===== src/rtl/fir_tdm_sequencer.sv =====
// ---------------------------------------------------------------------------
// fir_tdm_sequencer
//
// Time-division-multiplexed FIR controller. One external 16x16 sign-magnitude
// multiplier is shared across all ORDER taps. Each accepted sample is followed
// by ORDER multiply-accumulate cycles and then an output hold state.
//
// Ports
//   clk_slow   : system clock, rising edge
//   rst        : synchronous, active-low reset
//   in_valid/in_ready/fir_in     : sample input handshake (sign-magnitude)
//   out_valid/out_ready/fir_out  : result output handshake (sign-magnitude)
//   coef_we/coef_addr/coef_data  : coefficient bank write port (IDLE only)
//   coef_err   : one-cycle pulse after a rejected coefficient write
//   flush      : clears the sample history (IDLE only)
//   mult_a/mult_b : operands to the shared multiplier (zero outside MAC)
//   mult_p     : combinational product, bit30 sign, [29:0] magnitude
//   busy       : high whenever the sequencer is not IDLE
// ---------------------------------------------------------------------------
module fir_tdm_sequencer #(
   parameter int ORDER = 30,
   parameter int AW    = 6,
   parameter int ACC_W = 36
) (
   input  logic          clk_slow,
   input  logic          rst,
   input  logic          in_valid,
   output logic          in_ready,
   input  logic [15:0]   fir_in,
   output logic          out_valid,
   input  logic          out_ready,
   output logic [15:0]   fir_out,
   input  logic          coef_we,
   input  logic [AW-1:0] coef_addr,
   input  logic [15:0]   coef_data,
   output logic          coef_err,
   input  logic          flush,
   output logic [15:0]   mult_a,
   output logic [15:0]   mult_b,
   input  logic [30:0]   mult_p,
   output logic          busy
);

   localparam logic [AW-1:0] LAST_K   = AW'(ORDER - 1);
   // ORDER taken modulo 2^AW; modular index arithmetic stays correct even
   // when ORDER == 2^AW and this constant becomes 0.
   localparam logic [AW-1:0] ORDER_LO = AW'(ORDER);
   localparam logic [AW:0]   ORDER_X  = (AW+1)'(ORDER);

   typedef enum logic [1:0] {
      ST_IDLE = 2'd0,
      ST_MAC  = 2'd1,
      ST_OUT  = 2'd2
   } state_t;

   state_t state_q, state_d;

   logic [15:0]      coef_q [ORDER];
   logic [15:0]      hist_q [ORDER];
   logic [AW-1:0]    wr_ptr_q;
   logic [AW-1:0]    newest_q;
   logic [AW-1:0]    k_q;
   logic [ACC_W-1:0] acc_q;
   logic [15:0]      fir_out_q;
   logic             coef_err_q;

   logic             is_idle;
   logic             is_mac;
   logic             last_tap;
   logic             accept;
   logic             coef_ok;
   logic             hist_clr;
   logic [AW-1:0]    wr_idx;
   logic [AW-1:0]    wr_ptr_inc;
   logic [AW-1:0]    rd_idx;
   logic [ACC_W-1:0] prod_mag;
   logic [ACC_W-1:0] prod_s;
   logic [ACC_W-1:0] acc_sum;
   logic [ACC_W-16:0] abs_hi;
   logic             sat;
   logic [14:0]      res_mag;
   logic             res_neg;

   // ------------------------------------------------------------------------
   // Control decode
   // ------------------------------------------------------------------------
   assign is_idle  = (state_q == ST_IDLE);
   assign is_mac   = (state_q == ST_MAC);
   assign last_tap = (k_q == LAST_K);
   assign accept   = is_idle && in_valid;
   assign hist_clr = is_idle && flush;
   assign coef_ok  = coef_we && is_idle && ({1'b0, coef_addr} < ORDER_X);

   // A flush in the same cycle as a sample restarts the ring at entry 0.
   assign wr_idx     = hist_clr ? '0 : wr_ptr_q;
   assign wr_ptr_inc = (wr_idx == LAST_K) ? '0 : wr_idx + 1'b1;

   // Tap k reads x[n-k]: (newest - k) mod ORDER.
   assign rd_idx = (newest_q >= k_q) ? (newest_q - k_q)
                                     : (newest_q - k_q + ORDER_LO);

   // ------------------------------------------------------------------------
   // Accumulate and output formatting
   // ------------------------------------------------------------------------
   assign prod_mag = {{(ACC_W-30){1'b0}}, mult_p[29:0]};
   assign prod_s   = mult_p[30] ? (~prod_mag + 1'b1) : prod_mag;
   assign acc_sum  = acc_q + prod_s;

   // |acc| >> 15 computed directly on the upper bits. For a negative value,
   // ~hi equals -hi-1, which is already the truncated magnitude unless the
   // dropped low bits are all zero, in which case one more is needed.
   always_comb begin
      abs_hi = acc_sum[ACC_W-1:15];
      if (acc_sum[ACC_W-1]) begin
         abs_hi = ~acc_sum[ACC_W-1:15] + ((acc_sum[14:0] == 15'd0) ? 1'b1 : 1'b0);
      end
   end

   assign sat     = |abs_hi[ACC_W-16:15];
   assign res_mag = sat ? 15'h7FFF : abs_hi[14:0];
   assign res_neg = acc_sum[ACC_W-1] && (res_mag != 15'd0);

   // ------------------------------------------------------------------------
   // FSM: state register
   // ------------------------------------------------------------------------
   always_ff @(posedge clk_slow) begin : p_state_reg
      if (!rst) begin
         state_q <= ST_IDLE;
      end else begin
         state_q <= state_d;
      end
   end

   // ------------------------------------------------------------------------
   // FSM: next state
   // ------------------------------------------------------------------------
   always_comb begin : p_next_state
      state_d = state_q;
      case (state_q)
         ST_IDLE: if (in_valid)  state_d = ST_MAC;
         ST_MAC:  if (last_tap)  state_d = ST_OUT;
         ST_OUT:  if (out_ready) state_d = ST_IDLE;
         default:                state_d = ST_IDLE;
      endcase
   end

   // ------------------------------------------------------------------------
   // FSM: outputs
   // ------------------------------------------------------------------------
   always_comb begin : p_outputs
      in_ready  = 1'b0;
      out_valid = 1'b0;
      busy      = 1'b1;
      mult_a    = 16'h0000;
      mult_b    = 16'h0000;
      case (state_q)
         ST_IDLE: begin
            in_ready = 1'b1;
            busy     = 1'b0;
         end
         ST_MAC: begin
            mult_a = coef_q[k_q];
            mult_b = hist_q[rd_idx];
         end
         ST_OUT: begin
            out_valid = 1'b1;
         end
         default: begin
            busy = 1'b0;
         end
      endcase
   end

   // ------------------------------------------------------------------------
   // Datapath registers
   // ------------------------------------------------------------------------
   always_ff @(posedge clk_slow) begin : p_data
      if (!rst) begin
         for (int i = 0; i < ORDER; i++) begin
            coef_q[i] <= '0;
            hist_q[i] <= '0;
         end
         wr_ptr_q   <= '0;
         newest_q   <= '0;
         k_q        <= '0;
         acc_q      <= '0;
         fir_out_q  <= '0;
         coef_err_q <= 1'b0;
      end else begin
         coef_err_q <= coef_we && !coef_ok;

         if (coef_ok) begin
            coef_q[coef_addr] <= coef_data;
         end

         if (hist_clr) begin
            for (int i = 0; i < ORDER; i++) begin
               hist_q[i] <= '0;
            end
         end

         // Sample store comes after the clear so a simultaneous flush
         // still keeps the new sample at entry 0.
         if (accept) begin
            hist_q[wr_idx] <= fir_in;
            newest_q       <= wr_idx;
            wr_ptr_q       <= wr_ptr_inc;
            acc_q          <= '0;
            k_q            <= '0;
         end else if (hist_clr) begin
            wr_ptr_q <= '0;
         end

         if (is_mac) begin
            acc_q <= acc_sum;
            if (last_tap) begin
               fir_out_q <= {res_neg, res_mag};
            end else begin
               k_q <= k_q + 1'b1;
            end
         end
      end
   end

   assign fir_out  = fir_out_q;
   assign coef_err = coef_err_q;

endmodule


===== config.mk =====
export PLATFORM = asap7
export DESIGN_NAME = fir_tdm_sequencer
export DESIGN_NICKNAME = d
export VERILOG_FILES = /design/src/rtl/fir_tdm_sequencer.sv
export SDC_FILE = /design/constraint.sdc
export NUM_CORES = 2
export LEC_CHECK = 0
export ABC_AREA = 0
export ABC_CLOCK_PERIOD_IN_PS = 1510
export BUFFER_PORTS_ARGS = -buffer_cell BUFx3_ASAP7_75t_R
export CAP_MARGIN = 10
export CORE_AREA = 1 1 47.3 47.5
export CORNER = WC
export CTS_BUF_LIST = BUFx8_ASAP7_75t_R
export DETAILED_ROUTE_END_ITERATION = 10
export DIE_AREA = 0 0 48.3 48.5
export PLACE_DENSITY = 0.54
export SLEW_MARGIN = 15
export SYNTH_ARGS = -nofsm -noshare
export SYNTH_HDL_FRONTEND = slang
export SYNTH_SLANG_ARGS = --single-unit
export TNS_END_PERCENT = 50

===== constraint.sdc =====
# times in ps, capacitances in fF
create_clock -name clk_slow -period 1510 [get_ports clk_slow]
set_clock_uncertainty 5 [all_clocks]
set_input_delay 75.5 -clock clk_slow [delete_from_list [all_inputs] [get_ports clk_slow]]
set_output_delay 75.5 -clock clk_slow [all_outputs]
set_load 1 [all_outputs]

# Yosys cells after proc, flatten, opt, wreduce, memory -nomap -nowiden
# Memories as Yosys holds them, arrays and structs flattened. A register that Yosys moved wholly into a read port is not among the register bits.
# Index checks and enable logic that the tools add are counted.
# classes
n_mux	66
n_addsub	7
reduce_logical	16
bitwise	32
n_eq_ne	7
n_lt_le_gt_ge	2
# op_table
cell	n
2-to-1 mux 16 bit	33
2-to-1 mux 36 bit	3
adder 36 x 1 -> 36 bit (second input constant)	1
adder 36 bit	1
2-to-1 mux 6 bit	6
inverter 30 -> 36 bit	1
bitwise OR 1 bit	30
adder 21 x 1 -> 21 bit	1
2-to-1 mux 21 bit	1
inverter 21 bit	1
OR reduction 16 bit	1
logical NOT 15 bit	1
2-to-1 mux 1 bit	15
2-to-1 mux 15 bit	1
2-to-1 mux 5 bit	3
nonzero test 15 bit	1
adder 6 x 1 -> 6 bit (second input constant)	2
equality test 6 x 5 -> 1 bit (second input constant)	2
greater-or-equal comparator 6 bit	1
logical AND 1 bit	6
< comparator 6 x 5 -> 1 bit (second input constant)	1
2-to-1 mux 2 bit	3
one-hot mux 2 bit (3 select lines)	1
OR reduction 6 bit	1
12 further kinds	13
# totals
regBits	73
out_inout_bits	52
mem_count	2
in_bits	75
mem_bits_rw	960
wordCells	139
# memory_table
name	depth	word_bits	rd	rd_clocked_by_memory_dff	wr	line	text
coef_q	30	16	1	1	30	58	logic [15:0] coef_q [ORDER];
hist_q	30	16	1	0	31	59	logic [15:0] hist_q [ORDER];

# Longest topological paths before layout
# logic_depth
depth_word	12
mapped_depth	21
mapped_depth_nobuf	18

# Least setup slack after synthesis
# No wires, ideal clock.
# synth_path
kind	input -> register
startpoint	input mult_p[1]
endpoint	register fir_out_q[10], in the netlist fir_out[10]
n_path_buf	4
path_slack_ps	371.1
t_required_ps	1496.8
arrival_ps	1125.6
setup_time_ps	8.2
path_stages	20
path_cell_list	BUFx3 OR4x1 BUFx6f BUFx2 OA211x2 NOR3x1 XNOR2x2 OR3x1 AOI21x1 AOI211x1 XNOR2x2 AND5x1 AND5x1 AND4x1 AO21x1 XOR2x2 OR5x1 OR3x1 OA211x2 BUFx3
# synth_between
elab_chain_cells	10
elab_cells_between_ends	11
cone_classes	add/sub: 3; mux: 4; bitwise: 2; reduce/logical: 2
# synth_lines
element	line	text
start: declaration	40	input logic [30:0] mult_p,
inverter 30 -> 36 bit	106	assign prod_s = mult_p[30] ? (~prod_mag + 1'b1) : prod_mag;
adder 36 x 1 -> 36 bit	106	
2-to-1 mux 36 bit *	106	
adder 36 bit *	107	assign acc_sum = acc_q + prod_s;
logical NOT 15 bit	115	abs_hi = ~acc_sum[ACC_W-1:15] + ((acc_sum[14:0] == 15'd0) ? 1'b1 : 1'b0);
2-to-1 mux 1 bit	115	
adder 21 x 1 -> 21 bit	115	
2-to-1 mux 21 bit *	114	if (acc_sum[ACC_W-1]) begin
OR reduction 6 bit	119	assign sat = |abs_hi[ACC_W-16:15];
2-to-1 mux 15 bit *	120	assign res_mag = sat ? 15'h7FFF : abs_hi[14:0];
end signal: assignment	217	fir_out_q <= {res_neg, res_mag};
end: declaration	64	logic [15:0] fir_out_q;
# Mark *: on every way between the ends. The rest lies on a longest branch, timed or not.
# A chain may end at the register's enable or synchronous reset.

# Worst setup path in the final report
# layout_path
startpoint	register k_q[0]
endpoint	output mult_b[3]
# layout_between
elab_chain_cells	5
elab_cells_between_ends	6
cone_classes	add/sub: 2; order compare: 1; mux: 2; memory: 1
# layout_lines
element	line	text
start: declaration	62	logic [AW-1:0] k_q;
start signal: assignment	219	k_q <= k_q + 1'b1;
subtractor 5 bit	99, 100	
adder 5 bit	100	: (newest_q - k_q + ORDER_LO);
2-to-1 mux 5 bit *	99	assign rd_idx = (newest_q >= k_q) ? (newest_q - k_q)
memory (30 x 16 bit) *	-	
2-to-1 mux 16 bit *	156	case (state_q)
end: declaration	39	output logic [15:0] mult_b,
# Marked as above.

==> flow_summary_export.csv <==
group,metric,value,unit
run_status,status,"completed",
logic_synthesis,synth_cell_types,41,
floorplan,io_pins,127,
route,m2_length,9440,microns
placement,place_inst,7358,
setup_path,crit_family,"buffers and inverters",
timing,finalHoldViolations,0,
logic_synthesis,synth_nets,7476,
power_and_ir_drop,p_per_area,1770,nW/um^2
setup_path,setup.worst_path.end,"mult_b[3]",
clocking,cts_buffers,142,
timing,tightest_slew,268,ps
setup_path,reg2reg_slack,353,ps
logic_synthesis,synthArstFlopShare,0,%
timing,fin_hold_ws,25.2,ps
logic_synthesis,yosysMostFrequentCell,"AND3x1",
floorplan,core,2130,sq um
power_and_ir_drop,p_sw_share,27.6,%
final_layout,syn_to_final_growth,2.53,%
clocking,cts_root_buf,"BUFx8",
hold_path,hp-class,"primary input to register",
floorplan,fp.dieH,48.5,microns
final_layout,diodes,0,
timing,setup_viol,0,
route,drt-wirelength-per-cell,3.02,microns
grt,grt_pass1_wl,33300,microns
setup_path,start_kind,"register",
setup_path,crit_path_end_kind,"output pin",
power_and_ir_drop,ir_drop,0.556,mV
logic_synthesis,synth_area_leaders,"DFFHQNx1, AND3x1, AO21x1",
logic_synthesis,synth_area_per_cell,0.115,sq um
floorplan,die_area,2340,sq um
route,m4_length,1770,microns
clocking,clock_sinks,1065,
power_and_ir_drop,clockPowerShare,36.9,%
logic_synthesis,synthFlopType,"DFFHQNx1",
setup_path,max_stage_delay,174,ps
timing,relSlewSlack,16.2,%
clocking,path_clk_slew,23,ps
logic_synthesis,synthTopCellsByCount,"AND3x1, INVx1, AO21x1, DFFHQNx1, BUFx2",
route,first_iter_violations,1724,
placement,routabilityCongestion,0.584,
floorplan,initial_core_util,40.0,%
setup_path,crit_top_cell,"INVx1",
setup_path,rr_worst_depth,16,
clocking,cts_setup_buffers,0,
logic_synthesis,synth_top_area_share,36.4,%
power_and_ir_drop,p_sw,428,uW
clocking,clockBufferDepth,3,
floorplan,die_w,48.3,microns
setup_path,arrival,1331,ps
final_layout,instances_no_fill,7651,
timing,fin_ws,99.0,ps
timing,rsz0062_at_grt,"no",
setup_path,cp-startpoint,"k_q[0]",
setup_path,path_cells,"INVx1, AND2x2, FAx1, INVx1, FAx1, NOR2x1, XOR2x2, INVx1, BUFx2, OA21x2, OA211x2, BUFx3",
route,vias_per_cell,8.41,
placement,hpwl,14200,microns
logic_synthesis,netlist_instances,7397,
setup_path,critPathBufInv,5,
route,drc,0,
logic_synthesis,synth_seq_area_share,36.4,%
setup_path,reg2reg_to,"fir_out[11]",
setup_path,crit_slowest_cell,"DFFHQNx3",
setup_path,cp_max_fo,28,
power_and_ir_drop,p_int,1.11,mW
grt,grt_use_total,11.3,%
route,dr.pass1.iters,6,
timing,slew_violations,0,
placement,port_buffers,126,
floorplan,rows,171,
grt,grt-ovfl-total,0,
placement,place_ws,187,ps
power_and_ir_drop,power_leakage,11600,nW
power_and_ir_drop,p_total,1.55,mW
power_and_ir_drop,seqPwrFrac,43.4,%
route,wl_m3,11500,microns
hold_path,whs_path_depth,3,
setup_path,reg2reg_from,"acc_q[6]",
timing,fmax,709,MHz
route,wirelength,23100,microns
setup_path,cp.required,1430,ps
setup_path,cp.depth,12,
final_layout,fillers,10600,
clocking,cts_tree,"done",
clocking,clock_latency,159,ps
final_layout,fin_nets,7201,
timing,setup_tns,0,ps
logic_synthesis,ys_warn_count,3,
route,detail-route-antenna-nets,0,
power_and_ir_drop,comb_power_share,19.7,%
logic_synthesis,ys_ff_latch,1065,
setup_path,worst-setup-path-type,"register to output pin",
logic_synthesis,synth.cell_area,853,sq um
final_layout,drive_above_1_share,22.2,%
grt,grt_pass1_vias,54900,
clocking,cts_htree_levels,4,
grt,grt_max_degree,108,
route,via_count,64400,
timing,fin_crit_sh,93.4,%
logic_synthesis,synth_area_leader_cell,"DFFHQNx1",
timing,fin_crit,1411,ps
flow_run,cap_violations,0,
[layout by cell type (no fill, tap or decap), types with 12 or more instances in the layout]
cell type	n
AND2x2	107
AND3x1	1108
AND4x1	38
AND5x1	18
AO21x1	1078
AO221x1	13
AO31x2	14
AOI211x1	12
AOI21x1	24
BUFx2	72
BUFx3	137
BUFx5	18
BUFx8	176
DFFHQNx1	1061
INVx1	1123
MAJx2	16
NAND2x1	612
NAND3x1	15
NOR2x1	113
NOR3x1	12
OA211x2	531
OA21x2	282
OA31x2	16
OAI21x1	23
OAI22x1	12
OR2x2	56
OR3x1	272
OR4x1	39
OR5x1	20
XNOR2x2	90
XOR2x2	28
[routing by layer]
metal | vias to the layer above | track usage (%)
M5 | 4 | 1.66
M2 | 36200 | 27.6
M3 | 3410 | 23.4
M7 | - | 0
M1 | 24400 | -
M6 | 2 | 0
M4 | 337 | 2.08
[layout make-up]
type / instances / area [sq um] / area share [%]
clock buffer: 176 / 30.8 / 3.52
clock inverter: 69 / 4.94 / 0.565
inverter: 1084 / 47.5 / 5.43
multi-input combinational: 4593 / 447 / 51.1
sequential: 1065 / 311 / 35.5
tap: 428 / 12.5 / 1.43
timing repair buffer: 236 / 21.2 / 2.42
[metrics by stage]
stage,cell area (sq um),util [%]
3_3_place_gp,835,39.1
6_report,875,41.0
3_5_place_dp,835,39.1
4_1_cts,874,40.9
2_1_floorplan,853,-
5_1_grt,875,41.0
[timing repair]
item                                   in CTS  in global routing
resized for setup                           0                  0
endpoints found under the hold margin     817                  0
hold buffers                               44                  0
[worst register-to-register path, delay by kind of cell (launching register included)]
family / cells / stage delay, ps
DFF: 1 / 113
and+or+nand+nor: 7 / 562
xor gates and xnor gates: 3 / 187
AOI/OAI and AO/OA: 6 / 283
[worst min-delay path by stage]
stage                      start            end  slack, ps
finish              coef_data[0]  coef_q[11][0]         25
global route           fir_in[3]  hist_q[19][3]          7
CTS                    mult_p[0]       acc_q[0]          9
detailed placement   newest_q[4]    newest_q[4]         73
global placement     newest_q[4]    newest_q[4]         75
floorplan            newest_q[4]    newest_q[4]         71
[registers in the layout (all words and copies together), names as in the netlist]
name	count
fir_out	16
coef_err	1
wr_ptr_q	6
newest_q	6
k_q	6
state_q	2
coef_q	480
acc_q	36
hist_q	512
[cell families after synthesis]
kind of cell / Yosys count / share of synthesized area [%]
and+or+nand+nor: 2414 / 25.3
buffers and inverters: 1739 / 11.2
xor gates and xnor gates: 118 / 2.22
AOI/OAI and AO/OA: 2041 / 24.5
DFF: 1065 / 36.4
adders and majority gates: 20 / 0.342
[power by group through the flow]
stage | Combinational [mW] | Clock, mW | Sequential [mW]
floorplan | 0.257 | 0 | 0.693
global placement | 0.303 | 0 | 0.696
detailed placement | 0.303 | 0 | 0.696
CTS | 0.305 | 0.578 | 0.674
global route | 0.319 | 0.602 | 0.674
finish | 0.306 | 0.572 | 0.674
No activity file was read; power rests on OpenSTA's default activity.
